--- config.mk ---
export PLATFORM = ihp-sg13g2
export DESIGN_NAME = m_spawn_scheduler
export DESIGN_NICKNAME = d
export VERILOG_FILES = /design/src/rtl/m_spawn_scheduler_pkg.sv /design/src/rtl/m_spawn_scheduler_gap_timer.sv /design/src/rtl/m_spawn_scheduler.sv
export SDC_FILE = /design/constraint.sdc
export NUM_CORES = 1
export LEC_CHECK = 0
export BUFFER_PORTS_ARGS = -buffer_cell sg13g2_buf_2
export CAP_MARGIN = 10
export CORE_MARGIN = 20
export CORE_UTILIZATION = 50
export CTS_CLUSTER_SIZE = 7
export DETAILED_ROUTE_END_ITERATION = 8
export HOLD_SLACK_MARGIN = 0.02
export PLACE_DENSITY = 0.83
export SLEW_MARGIN = 20
export SYNTH_ARGS = -nofsm -noshare
export SYNTH_HDL_FRONTEND = slang
export SYNTH_SLANG_ARGS = --single-unit
--- constraint.sdc ---
create_clock -name clk -period 1.51 [get_ports clk]
set_input_delay 0.0755 -clock clk [delete_from_list [all_inputs] [get_ports clk]]
set_output_delay 0.0755 -clock clk [all_outputs]
set_load 0.01 [all_outputs]
--- src/rtl/m_spawn_scheduler_pkg.sv ---
// ---------------------------------------------------------------------------
// pkg_spawn
// Shared definitions for the spawn scheduler:
//   - state encoding of the scheduler FSM (IDLE/LOAD/COUNT/OFFER)
//   - default widths and timing parameters
//   - cnt_w_fits(): tells whether a gap counter width can hold the largest
//     gap MIN_GAP + 2^GAP_BITS - 1
// ---------------------------------------------------------------------------
package pkg_spawn;

    localparam logic [1:0] ST_IDLE  = 2'd0;
    localparam logic [1:0] ST_LOAD  = 2'd1;
    localparam logic [1:0] ST_COUNT = 2'd2;
    localparam logic [1:0] ST_OFFER = 2'd3;

    typedef enum logic [1:0] {
        S_IDLE  = ST_IDLE,
        S_LOAD  = ST_LOAD,
        S_COUNT = ST_COUNT,
        S_OFFER = ST_OFFER
    } state_t;

    localparam int DEF_MIN_GAP   = 4;
    localparam int DEF_GAP_BITS  = 8;
    localparam int DEF_LANE_BITS = 2;
    localparam int DEF_CNT_W     = 16;
    localparam int SPAWN_CNT_W   = 16;

    // True when a cnt_w-bit counter can hold min_gap + 2^gap_bits - 1.
    function automatic bit cnt_w_fits(input int cnt_w, input int min_gap, input int gap_bits);
        longint need;
        need = longint'(min_gap) + (64'sd1 <<< gap_bits) - 64'sd1;
        if (cnt_w >= 62) begin
            return 1'b1;
        end else begin
            return (need < (64'sd1 <<< cnt_w));
        end
    endfunction

endpackage

--- src/rtl/m_spawn_scheduler_gap_timer.sv ---
// ---------------------------------------------------------------------------
// m_gap_timer
// Loadable down-counter that times the gap between event load and offer.
// The zero flag is registered alongside the count so it is valid in the same
// cycle the count reaches zero; the counter stops at zero.
// Ports:
//   clk, rst_n     clock, asynchronous active-low reset
//   srst           synchronous clear
//   load           load load_value (has priority over en)
//   en             decrement by one when not already zero
//   load_value     value to load
//   value          current count
//   zero           count is zero
// ---------------------------------------------------------------------------
module m_gap_timer #(
    parameter int CNT_W = 16
) (
    input  logic             clk,
    input  logic             rst_n,
    input  logic             srst,
    input  logic             load,
    input  logic             en,
    input  logic [CNT_W-1:0] load_value,
    output logic [CNT_W-1:0] value,
    output logic             zero
);

    localparam logic [CNT_W-1:0] CNT_ZERO = '0;
    localparam logic [CNT_W-1:0] CNT_ONE  = CNT_W'(1);

    logic [CNT_W-1:0] value_r;
    logic             zero_r;

    // Counter register with its registered zero flag.
    always_ff @(posedge clk or negedge rst_n) begin
        if (!rst_n) begin
            value_r <= CNT_ZERO;
            zero_r  <= 1'b1;
        end else if (srst) begin
            value_r <= CNT_ZERO;
            zero_r  <= 1'b1;
        end else if (load) begin
            value_r <= load_value;
            zero_r  <= (load_value == CNT_ZERO);
        end else if (en && !zero_r) begin
            value_r <= value_r - CNT_ONE;
            zero_r  <= (value_r == CNT_ONE);
        end else begin
            value_r <= value_r;
            zero_r  <= zero_r;
        end
    end

    assign value = value_r;
    assign zero  = zero_r;

endmodule

--- src/rtl/m_spawn_scheduler.sv ---
// ---------------------------------------------------------------------------
// m_spawn_scheduler
// Turns the free-running 32-bit random stream into randomly timed spawn
// events. Per event: sample one random word (LOAD), count a gap of
// MIN_GAP + (rand[GAP_BITS-1:0] >> w_level) cycles (COUNT), then offer the
// event with its lane and kind on a valid/ready handshake (OFFER).
// Ports:
//   clk          system clock
//   w_rst_n      asynchronous active-low reset
//   w_rand       random word, sampled only in LOAD
//   w_enable     run request
//   w_level      difficulty, right-shift applied to the raw gap
//   w_ready      consumer accepts the offered event
//   o_valid      event offered
//   o_lane       lane of the event (rand[16 +: LANE_BITS])
//   o_kind       kind of the event (rand[31])
//   o_spawn_cnt  accepted-event count, wraps
//   o_busy       high while in LOAD/COUNT/OFFER
// ---------------------------------------------------------------------------
module m_spawn_scheduler
    import pkg_spawn::*;
#(
    parameter int MIN_GAP   = DEF_MIN_GAP,
    parameter int GAP_BITS  = DEF_GAP_BITS,
    parameter int LANE_BITS = DEF_LANE_BITS,
    parameter int CNT_W     = DEF_CNT_W
) (
    input  logic                   clk,
    input  logic                   w_rst_n,
    input  logic [31:0]            w_rand,
    input  logic                   w_enable,
    input  logic [2:0]             w_level,
    input  logic                   w_ready,
    output logic                   o_valid,
    output logic [LANE_BITS-1:0]   o_lane,
    output logic                   o_kind,
    output logic [SPAWN_CNT_W-1:0] o_spawn_cnt,
    output logic                   o_busy
);

    state_t                 state_r;
    logic                   valid_r;
    logic [LANE_BITS-1:0]   lane_r;
    logic                   kind_r;
    logic [SPAWN_CNT_W-1:0] spawn_cnt_r;
    logic                   busy_r;

    logic [CNT_W-1:0]       raw_gap_s;
    logic [CNT_W-1:0]       load_value_s;
    logic                   timer_load_s;
    logic                   timer_en_s;
    logic [CNT_W-1:0]       timer_value_s;
    logic                   timer_zero_s;
    logic                   unused_s;

    // Gap computation: zero-extend before shifting, so any level that
    // shifts out every gap bit leaves just MIN_GAP.
    always_comb begin
        raw_gap_s    = CNT_W'(w_rand[GAP_BITS-1:0]) >> w_level;
        load_value_s = CNT_W'(MIN_GAP) + raw_gap_s;
        timer_load_s = (state_r == S_LOAD);
        timer_en_s   = (state_r == S_COUNT) && w_enable;
    end

    m_gap_timer #(
        .CNT_W (CNT_W)
    ) u_gap_timer (
        .clk        (clk),
        .rst_n      (w_rst_n),
        .srst       (1'b0),
        .load       (timer_load_s),
        .en         (timer_en_s),
        .load_value (load_value_s),
        .value      (timer_value_s),
        .zero       (timer_zero_s)
    );

    // Scheduler FSM with registered handshake and status outputs.
    always_ff @(posedge clk or negedge w_rst_n) begin
        if (!w_rst_n) begin
            state_r     <= S_IDLE;
            valid_r     <= 1'b0;
            lane_r      <= '0;
            kind_r      <= 1'b0;
            spawn_cnt_r <= '0;
            busy_r      <= 1'b0;
        end else begin
            case (state_r)
                S_IDLE: begin
                    valid_r <= 1'b0;
                    if (w_enable) begin
                        state_r <= S_LOAD;
                        busy_r  <= 1'b1;
                    end else begin
                        state_r <= S_IDLE;
                        busy_r  <= 1'b0;
                    end
                end
                S_LOAD: begin
                    lane_r  <= w_rand[16 +: LANE_BITS];
                    kind_r  <= w_rand[31];
                    state_r <= S_COUNT;
                    busy_r  <= 1'b1;
                end
                S_COUNT: begin
                    // Dropping enable abandons the event before it is offered.
                    if (!w_enable) begin
                        state_r <= S_IDLE;
                        busy_r  <= 1'b0;
                    end else if (timer_zero_s) begin
                        state_r <= S_OFFER;
                        valid_r <= 1'b1;
                        busy_r  <= 1'b1;
                    end else begin
                        state_r <= S_COUNT;
                        busy_r  <= 1'b1;
                    end
                end
                S_OFFER: begin
                    // An offered event is never retracted, only accepted.
                    if (w_ready) begin
                        valid_r     <= 1'b0;
                        spawn_cnt_r <= spawn_cnt_r + 16'd1;
                        if (w_enable) begin
                            state_r <= S_LOAD;
                            busy_r  <= 1'b1;
                        end else begin
                            state_r <= S_IDLE;
                            busy_r  <= 1'b0;
                        end
                    end else begin
                        state_r <= S_OFFER;
                        valid_r <= 1'b1;
                        busy_r  <= 1'b1;
                    end
                end
                default: begin
                    state_r <= S_IDLE;
                    valid_r <= 1'b0;
                    busy_r  <= 1'b0;
                end
            endcase
        end
    end

    assign o_valid     = valid_r;
    assign o_lane      = lane_r;
    assign o_kind      = kind_r;
    assign o_spawn_cnt = spawn_cnt_r;
    assign o_busy      = busy_r;

    // Random bits that carry no meaning for this block, and the raw count.
    assign unused_s = ^{w_rand[30:16+LANE_BITS], w_rand[15:GAP_BITS], timer_value_s};

endmodule

* Word level (Yosys, flattened, before mapping) *
Index checks and enable logic that the tools add are counted.

word-level totals
  bits in registers = 40
  bits of input ports = 39
  output and inout port bits = 21
  word-level logic and storage cells = 44

operators by class
  add/sub/neg operators = 3
  eq/ne operators = 6
  shift operators = 1
  mux-type cells = 16
  reduce and logical (&&, ||, !) cells = 10

operator list
  kind                                                    number
  2-to-1 mux 16 bit                                       2
  adder 16 x 1 -> 16 bit (second input constant)          1
  adder 3 x 16 -> 16 bit (first input constant)           1
  == test 16 x 1 -> 1 bit (second input constant)         1
  zero test 16 bit                                        1
  >> shifter 8 x 3 -> 16 bit                              1
  subtractor 16 x 1 -> 16 bit (second input constant)     1
  2-to-1 mux 1 bit                                        9
  case mux 2 bit (4 select lines)                         1
  case mux 1 bit (3 select lines)                         2
  == test 2 bit (second input constant)                   2
  2-to-1 mux 2 bit                                        2
  AND reduction 3 bit                                     1
  nonzero test 3 bit                                      1
  == test 2 x 1 -> 1 bit (second input constant)          1
  logical AND 1 bit                                       2
  zero test 2 bit                                         1
  inequality test 2 x 1 -> 1 bit (second input constant)  1
  inequality test 2 bit (second input constant)           1
  AND reduction 2 bit                                     1
  nonzero test 2 bit                                      1
  OR reduction 2 bit                                      1
  zero test 1 bit                                         1

* Logic depth before layout (Yosys ltp) *
Gate-level depths: netlist of the first run.

  depth after elaboration = 5
  depth in mapped cells = 7
  depth with buffers taken out = 5

* By module *
From an unflattened synthesis of the first run, not the netlist that was laid out.

second synthesis, totals
  cell total of the unflattened synthesis = 278
  area, all modules = 4637.6 um^2

modules (own cells, without submodules)
  module             instances  cells each  area an instance (um^2)  sequential area each (um^2)
  m_spawn_scheduler  1          139         2540.1                   1126.7
  m_gap_timer        1          139         2097.4                   832.8

* Worst setup path before layout of the first run *
No wires, ideal clock.

  path kind = register to register
  start point = reg state_r[0]
  end point = reg spawn_cnt_r[15] (netlist: o_spawn_cnt[15])
  setup time = 0.123 ns
  arrival = 1.071 ns
  required time = 1.387 ns
  setup slack = 0.316 ns
  stages on the path, launching flop included = 7
  buffers on the path = 1
  period minus slack after synthesis = 1.194 ns
  cells stage by stage = dfrbpq_1 and3_1 buf_8 nand4_1 nor3_2 nand4_1 xnor2_1

on the way
  word-level cells in the longest chain between the ends = 2

RTL lines
  what                           line                      RTL
  start: declaration             m_spawn_scheduler.sv:41   state_t state_r;
  start signal: assignment       m_spawn_scheduler.sv:81   state_r <= S_IDLE;
  start signal: assignment       m_spawn_scheduler.sv:92   state_r <= S_LOAD;
  start signal: assignment       m_spawn_scheduler.sv:95   state_r <= S_IDLE;
  == test 2 bit                  m_spawn_scheduler.sv:88   case (state_r)
  AND reduction 2 bit (no line)  n/a
  end signal: assignment         m_spawn_scheduler.sv:123  spawn_cnt_r <= spawn_cnt_r + 16'd1;
  end: declaration               m_spawn_scheduler.sv:45   logic [SPAWN_CNT_W-1:0] spawn_cnt_r;

No other way between the ends.
A chain may end at the register's enable or synchronous reset.

* Final worst setup path of the first run *
  start point = reg u_gap_timer.value_r[3] (netlist: u_gap_timer.value[3])
  end point = reg u_gap_timer.value_r[14] (netlist: u_gap_timer.value[14])

on the way
  word-level cells in the longest chain between the ends = 3

RTL lines
  what                         line                               RTL
  start: declaration           m_spawn_scheduler_gap_timer.sv:31  logic [CNT_W-1:0] value_r;
  start signal: assignment     m_spawn_scheduler_gap_timer.sv:43  value_r <= load_value;
  start signal: assignment     m_spawn_scheduler_gap_timer.sv:46  value_r <= value_r - CNT_ONE;
  start signal: assignment     m_spawn_scheduler_gap_timer.sv:49  value_r <= value_r;
  subtractor 16 x 1 -> 16 bit  m_spawn_scheduler_gap_timer.sv:46
  2-to-1 mux 16 bit            m_spawn_scheduler_gap_timer.sv:45  end else if (en && !zero_r) begin
  2-to-1 mux 16 bit            m_spawn_scheduler_gap_timer.sv:42  end else if (load) begin

No other way between the ends. The select of a mux whose other input is x is not followed.

==> impl_metrics.tcl, run 1 <==
set metrics [dict create \
    hold_viol 0 \
    drt_first_iter_violations 91 \
    routed_wl_um 6960 \
    hpwlAfterDp_um 5530 \
    routed_via_density 6.24 \
    start_util 0.532 \
    slew_violations 0 \
    antenna_found_initial 0 \
    final_layout_size_suffix_gt1_frac 0.170 \
    grt_max_degree 9 \
    cts.sinks 40 \
    grt_use_total 0.0557 \
    first_pass_iters 4 \
    ioPinCount 60 \
    hp-class "input port to flip-flop" \
    cp.arrival_ps 1420 \
    cts_tree "built" \
    num_vias 1873 \
    die-height_um 132 \
    drc 0 \
    tns_ps 0 \
    skew_ps 5.36 \
    cts_hold_buffers 0 \
    criticalPathCategory "flip-flop to flip-flop" \
    synthCells 245 \
    status "finished, final reports clean" \
    wl_per_cell_um 23.2 \
    port-buffer-count 38 \
    yosysWarnings 1 \
    startpoint_type "flip-flop" \
    ant_nets 0 \
    max-cap-violations 0 \
    finalInstanceArea_um2 4730 \
    rsz0062_at_grt "false" \
    synth_cell_types 32 \
    metal2Wirelength_um 4090 \
    cp-end-kind "flip-flop" \
    crit_required_ps 1610 \
    postCtsSetupBuffers 0 \
    crit_fanout 5 \
    powerDensity_nw_per_um2 665 \
    synth_area_um2 4220 \
    worst-r2r-cell-count 5 \
    clock_latency_ps 220 \
    gp_congestion 0.499 \
    cts_max_level 3 \
    syn_nets 284 \
    fin_crit_ps 1320 \
    core_um2 7930 \
    cts_resized 0 \
    metal4_length_um 125 \
    yosys_register_bits 40 \
    wl_metal3_um 2740 \
    maxSlewHeadroom 0.850 \
    fillers 417 \
    avgSynthCellArea_um2 17.2 \
    setup_viol 0 \
    yosysSeqAreaShare 0.465 \
    hold_depth 2 \
    diodes 0 \
    grt_pass1_wl_um 11200 \
    grt_pass1_vias 1911 \
    clock_path_buffers 2 \
    numCtsBuffers 9 \
    num_rows 23 \
    clk_pin_slew_worst_paths_ps 40 \
    syn_to_final_growth_pct 12.1 \
    overflow 0 \
    worst-slew-pin-transition_ps 376 \
    dpl-instance-area_um2 4600 \
    vdd_ir_drop_max_mv 8.44 \
    synth_flop_cell "dfrbpq_1" \
    clockRootBuffer "buf_4" \
    die_width_um 132 \
    die_area_um2 17400 \
    power_leakage_nw 224 \
    finalCritPeriodShare 0.872 \
    fmaxAchievable_ghz 0.759 \
    fanout_violations 0 \
    nWellTaps 0 \
    final_nets 341 \
]
placed cells by master (no fill, tap or decap):
| cell type | instances |
|---|---|
| dfrbpq_1 | 40 |
| buf_2 | 38 |
| nor2_1 | 22 |
| buf_1 | 18 |
| nand2_1 | 17 |
| xnor2_1 | 17 |
| mux2_1 | 16 |
| o21ai_1 | 16 |
| a21oi_1 | 11 |
| nor3_1 | 10 |
| inv_1 | 9 |
| buf_4 | 9 |
| nor2b_1 | 8 |
| and2_1 | 8 |
| nand4_1 | 8 |
| a21o_1 | 7 |
| nand3_1 | 6 |
| xor2_1 | 6 |
| a221oi_1 | 5 |
| nand2b_1 | 4 |
| nor4_1 | 4 |
| and3_1 | 3 |
| or3_1 | 3 |
| nand3b_1 | 3 |
| mux4_1 | 3 |
| nor3_2 | 2 |
| or2_1 | 2 |
| or2_2 | 1 |
| a22oi_1 | 1 |
| or4_1 | 1 |
| and4_1 | 1 |
| and2_2 | 1 |
power by group:
group | switching (mW) | internal, mW
clock network | 0.217 | 0.218
registers | 0.151 | 1.79
logic | 0.394 | 0.369
total | 0.763 | 2.38
synth_stat cells, types with 7 or more instances:
cell	number	area share
nor3_1	10	0.022
xnor2_1	17	0.059
nor2_1	22	0.038
mux2_1	16	0.069
nor2b_1	8	0.017
a21oi_1	11	0.024
nand4_1	8	0.021
dfrbpq_1	40	0.46
o21ai_1	16	0.034
nand2_1	17	0.029
a21o_1	7	0.021
inv_1	9	0.012
and2_1	8	0.017
worst paths after layout:
kind | end | slack (ps) | from
setup / recovery | u_gap_timer.value[14]$_DFFE_PN0P_ | 190 | u_gap_timer.value[3]$_DFFE_PN0P_
hold reg to reg | o_spawn_cnt[15]$_DFFE_PN0P_ | 280 | o_spawn_cnt[15]$_DFFE_PN0P_
min in group asynchronous | o_busy$_DFF_PN0_ | 250 | w_rst_n
setup reg to reg | u_gap_timer.value[14]$_DFFE_PN0P_ | 190 | u_gap_timer.value[3]$_DFFE_PN0P_
max in group asynchronous | u_gap_timer.value[2]$_DFFE_PN0P_ | 970 | w_rst_n
hold / removal | o_busy$_DFF_PN0_ | 50 | w_enable
flip-flops by register name (all words and copies together) (netlist names):
register,flops
o_spawn_cnt,16
o_busy,1
o_lane,2
o_kind,1
u_gap_timer.value,16
state_r,2
o_valid,1
u_gap_timer.zero,1
through the flow:
step           hold WS [ps]  setup WS (ps)  utilization  std cells  power, mW
2_1_floorplan           173            316            -        245       2.47
3_3_place_gp            271            267        0.580        291       2.69
3_5_place_dp            272            215        0.580        291       2.73
4_1_cts                39.5            212        0.596        300       3.16
5_1_grt                32.6           67.7        0.596        300       3.29
6_report               45.2            193        0.596        300       3.14
per-layer routing:
layer	GRT usage	part of all wire	up-vias
Metal3	0.0790	0.39	28
Metal1	-	-	1013
Metal4	0	0.018	0
Metal5	0	0	-
Metal2	0.154	0.59	832
layout make-up:
type	count	area [um2]	share of cell area
Timing Repair Buffer	56	475	0.101
Multi-Input combinational cell	186	2110	0.447
Inverter	9	49.0	0.0104
Sequential cell	40	1960	0.415
Clock buffer	9	131	0.0276
cell families (layout without fill, tap and decap cells):
logic type             after synthesis  count (layout)  share of synthesized area
multiplexers                        19              19                     0.0960
AND/OR/NAND/NOR                    104             104                      0.227
buffers and inverters               19              74                     0.0344
XOR/XNOR                            23              23                     0.0792
flip-flops                          40              40                      0.465
AO/OA/AOI/OAI                       40              40                     0.0990
worst max-delay path: stages, from the launching register on:
cell      delay (ps)
dfrbpq_1         220
nor2_1           200
nand4_1          330
nor4_1           260
xnor2_1          140
nor2_1            50
No activity file was read; power rests on OpenSTA's default activity.
==> run 2: changes to the inputs <==
CORE_MARGIN = 17   (was 20)
RECOVER_POWER = 50   (was default)
==> impl_metrics.tcl, run 2 (synthesis results as in run 1) <==
set metrics [dict create \
    power_frac_seq 0.620 \
    slew_violations 0 \
    diodes 0 \
    ioPinCount 60 \
    finalCritPeriodShare 0.877 \
    worstSetupStartpoint "u_gap_timer.value[0]$_DFFE_PN0P_" \
    die-height_um 126 \
    cts_tree "built" \
    port-buffer-count 38 \
    tns_ps 0 \
    start_util 0.532 \
    postCtsSetupBuffers 0 \
    drc 0 \
    powerDensity_nw_per_um2 664 \
    p_comb_frac 0.239 \
    crit_required_ps 1610 \
    regToRegStartpoint "u_gap_timer.value[0]$_DFFE_PN0P_" \
    cts.sinks 40 \
    hold_viol 0 \
    power.net_switching_uw 759 \
    startpoint_type "flip-flop" \
    vdd_ir_drop_max_mv 25.6 \
    status "finished, final reports clean" \
    path_cells "nor3_2, nand4_1, nor4_1, xnor2_1, nor2_1" \
    first_pass_iters 4 \
    finalInstanceArea_um2 4710 \
    place_inst 291 \
    maxSlewHeadroom 0.853 \
    clkPwrFrac 0.141 \
    internal-power_mw 2.37 \
    worst-slew-pin-transition_ps 369 \
    rsz0062_at_grt "false" \
    cp-end-kind "flip-flop" \
    clock_path_buffers 2 \
    cts_hold_buffers 0 \
    crit_fanout 6 \
    clockRootBuffer "buf_4" \
    fanout_violations 0 \
    die_width_um 126 \
    drt_first_iter_violations 95 \
    skew_ps 2.42 \
    final_core_util 0.594 \
    core_um2 7930 \
    max-cap-violations 0 \
    criticalPathCategory "flip-flop to flip-flop" \
    ant_nets 0 \
    hpwlAfterDp_um 5400 \
    p_sw_frac 0.243 \
    worst-r2r-cell-count 5 \
    min-delay-start "w_enable" \
    gp_congestion 0.488 \
    crit_cells 5 \
    grt_use_total 0.0619 \
    setup_viol 0 \
    hold_depth 2 \
    path_buf_inv 0 \
    cts_max_level 3 \
    clk_pin_slew_worst_paths_ps 40 \
    fin_crit_ps 1320 \
    cts_resized 0 \
    numCtsBuffers 9 \
    hp-class "input port to flip-flop" \
    antenna_found_initial 0 \
    final_common_cell "dfrbpq_1" \
    fillers 421 \
    grt_max_degree 9 \
    overflow 0 \
    routed_via_density 6.27 \
    routed_wl_um 6840 \
    final_nets 341 \
    die_area_um2 15800 \
    critPathTopFamily "simple AND/OR/NAND/NOR gates" \
    num_vias 1881 \
    final_layout_size_suffix_gt1_frac 0.137 \
    mostFrequentLayoutCells "dfrbpq_1, buf_2, buf_1" \
    grt_pass1_vias 1900 \
    num_rows 23 \
    cpMaxStageDelayCell "nand4_1" \
    nWellTaps 0 \
    power_leakage_nw 224 \
    clock_latency_ps 220 \
    slowest_delay_ps 290 \
    cp.arrival_ps 1420 \
    dpl-instance-area_um2 4600 \
    grt_pass1_wl_um 11100 \
    wl_per_cell_um 22.8 \
    stdcell_count 300 \
    fmaxAchievable_ghz 0.755 \
    syn_to_final_growth_pct 11.7 \
]
==> run 2: cell count changes in the layout (fill, tap and decap cells not counted) <==
cell | previous run | this run
buf_1 | 18 | 28
buf_2 | 38 | 28
==> run 2: layout make-up <==
| cell class | count | area, um2 | area share |
|---|---|---|---|
| timing repair buffer | 56 | 457 | 0.0971 |
| multi-input combinational | 186 | 2110 | 0.449 |
| inverter | 9 | 49.0 | 0.0104 |
| clock buffer | 9 | 131 | 0.0277 |
| sequential | 40 | 1960 | 0.416 |
==> run 2: final timing paths <==
check	end	slack (ps)
max in group asynchronous	u_gap_timer.value[7]$_DFFE_PN0P_	1030
max	u_gap_timer.value[14]$_DFFE_PN0P_	190
min reg2reg	o_spawn_cnt[15]$_DFFE_PN0P_	290
min in group asynchronous	o_spawn_cnt[10]$_DFFE_PN0P_	180
max reg2reg	u_gap_timer.value[14]$_DFFE_PN0P_	190
min	o_busy$_DFF_PN0_	50
==> run 2: power groups by stage <==
stage	Clock, mW	Combinational [mW]	Sequential (mW)
3_5_place_dp	0	0.762	1.96
5_1_grt	0.496	0.835	1.96
6_report	0.441	0.747	1.94
4_1_cts	0.452	0.768	1.94
3_3_place_gp	0	0.747	1.95
2_1_floorplan	0	0.513	1.95
==> run 2: stage by stage <==
step	power (mW)	setup slack, ps	hold WS [ps]
after global routing	3.29	61.4	26.7
after floorplan	2.47	316	173
after detailed placement	2.72	198	268
after CTS	3.16	197	36.8
final	3.13	185	46.9
after global placement	2.69	263	267
==> run 2: metal layers <==
layer	vias up	wire length (um)	global-route usage
Metal2	839	3760	0.165
Metal1	1008	-	-
Metal5	-	0	0
Metal4	0	229	0.000902
Metal3	34	2840	0.0909
==> run 3: changes to the inputs <==
CORE_MARGIN = 22   (was 17)
==> impl_metrics.tcl, run 3 (synthesis results as in run 1) <==
set metrics [dict create \
    status "finished, final reports clean" \
    grt_max_degree 9 \
    hold_depth 2 \
    fmaxAchievable_ghz 0.792 \
    drt_first_iter_violations 140 \
    diodes 0 \
    cts_max_level 3 \
    num_rows 24 \
    final_nets 342 \
    cp-end-kind "flip-flop" \
    clock_path_buffers 2 \
    ant_nets 0 \
    maxSlewHeadroom 0.886 \
    drc 0 \
    routed_wl_um 7020 \
    wl_per_cell_um 23.3 \
    worst-slew-pin-transition_ps 285 \
    grt_use_total 0.0543 \
    cts_resized 0 \
    grt.metal4_usage 0 \
    first_pass_iters 4 \
    grt_pass1_wl_um 11200 \
    hpwlAfterDp_um 5590 \
    clockRootBuffer "buf_4" \
    ioPinCount 60 \
    cts_hold_buffers 0 \
    criticalPathCategory "flip-flop to flip-flop" \
    hp-class "input port to flip-flop" \
    min-delay-start "w_rand[16]" \
    routed_via_density 6.24 \
    die_area_um2 18500 \
    port-buffer-count 38 \
    r2r_end "u_gap_timer.value[14]$_DFFE_PN0P_" \
    power_leakage_nw 246 \
    syn_to_final_growth_pct 11.9 \
    postCtsSetupBuffers 0 \
    crit_required_ps 1620 \
    fanout_violations 0 \
    startpoint_type "flip-flop" \
    tns_ps 0 \
    numCtsBuffers 9 \
    min_to "o_lane[0]$_DFFE_PN0P_" \
    gr-usage-metal2 0.146 \
    rsz0062_at_grt "false" \
    core_um2 8320 \
    clk_pin_slew_worst_paths_ps 40 \
    start_util 0.507 \
    vdd_ir_drop_max_mv 4.46 \
    finalCritPeriodShare 0.836 \
    hold_viol 0 \
    final_layout_size_suffix_gt1_frac 0.140 \
    timing.hold.ws_ps 43.1 \
    cts_tree "built" \
    cp.arrival_ps 1370 \
    r2r_setup_slack_ps 250 \
    worstSetupStartpoint "u_gap_timer.value[6]$_DFFE_PN0P_" \
    slew_violations 0 \
    use_metal3 0.0799 \
    top_usage_layer "Metal2" \
    powerDensity_nw_per_um2 663 \
    worst-r2r-cell-count 5 \
    crit_fanout 5 \
    skew_ps 1.09 \
    regToRegStartpoint "u_gap_timer.value[6]$_DFFE_PN0P_" \
    fin_crit_ps 1260 \
    final_common_cell "dfrbpq_1" \
    setup_viol 0 \
    gp_congestion 0.503 \
    num_vias 1879 \
    mostFrequentLayoutCells "dfrbpq_1, buf_2, buf_1" \
    max-cap-violations 0 \
    die_width_um 136 \
    antenna_found_initial 0 \
    grt_pass1_vias 1898 \
    nWellTaps 0 \
    die-height_um 136 \
    overflow 0 \
    clock_latency_ps 220 \
    cts.sinks 40 \
]
[run 3: cell types whose count changed in the layout (fill, tap and decap cells not counted)]
cell / delta
buf_2: +1
[run 3: report_power, final]
| group | internal (mW) | switching, mW |
|---|---|---|
| sequential | 1.79 | 0.149 |
| combinational | 0.360 | 0.395 |
| clock | 0.218 | 0.215 |
[run 3: cell type report]
cell class | count | area [um2]
Fill cell | 455 | 3600
Multi-Input combinational cell | 186 | 2110
Sequential cell | 40 | 1960
Timing Repair Buffer | 57 | 466
Clock buffer | 9 | 131
Inverter | 9 | 49.0
[run 3: per-layer routing]
layer,share of wire,wire length [um]
Metal2,0.55,3830
Metal3,0.43,3010
Metal4,0.026,183
Metal5,0,0
[run 3: worst max-delay path by stage]
stage,to,cells past startpoint
floorplan,o_spawn_cnt[15]$_DFFE_PN0P_,6
global placement,u_gap_timer.value[7]$_DFFE_PN0P_,7
detailed placement,u_gap_timer.value[4]$_DFFE_PN0P_,8
CTS,u_gap_timer.value[14]$_DFFE_PN0P_,5
global route,u_gap_timer.value[14]$_DFFE_PN0P_,5
finish,u_gap_timer.value[14]$_DFFE_PN0P_,5
[run 3: through the flow]
step	area (um2)	power, mW	setup slack, ps	utilization	std cells
detailed placement	4600	2.73	212	0.554	292
floorplan	4220	2.47	316	-	245
global placement	4600	2.70	273	0.554	292
global route	4720	3.29	147	0.567	301
finish	4720	3.13	247	0.567	301
CTS	4740	3.16	251	0.569	301
[run 3: worst max-delay path: stages, from the launching register on]
cell and delay, ps:
dfrbpq_1 210, nor3_1 200, nand4_1 320, nor4_1 230
xnor2_1 130, nor2_1 50
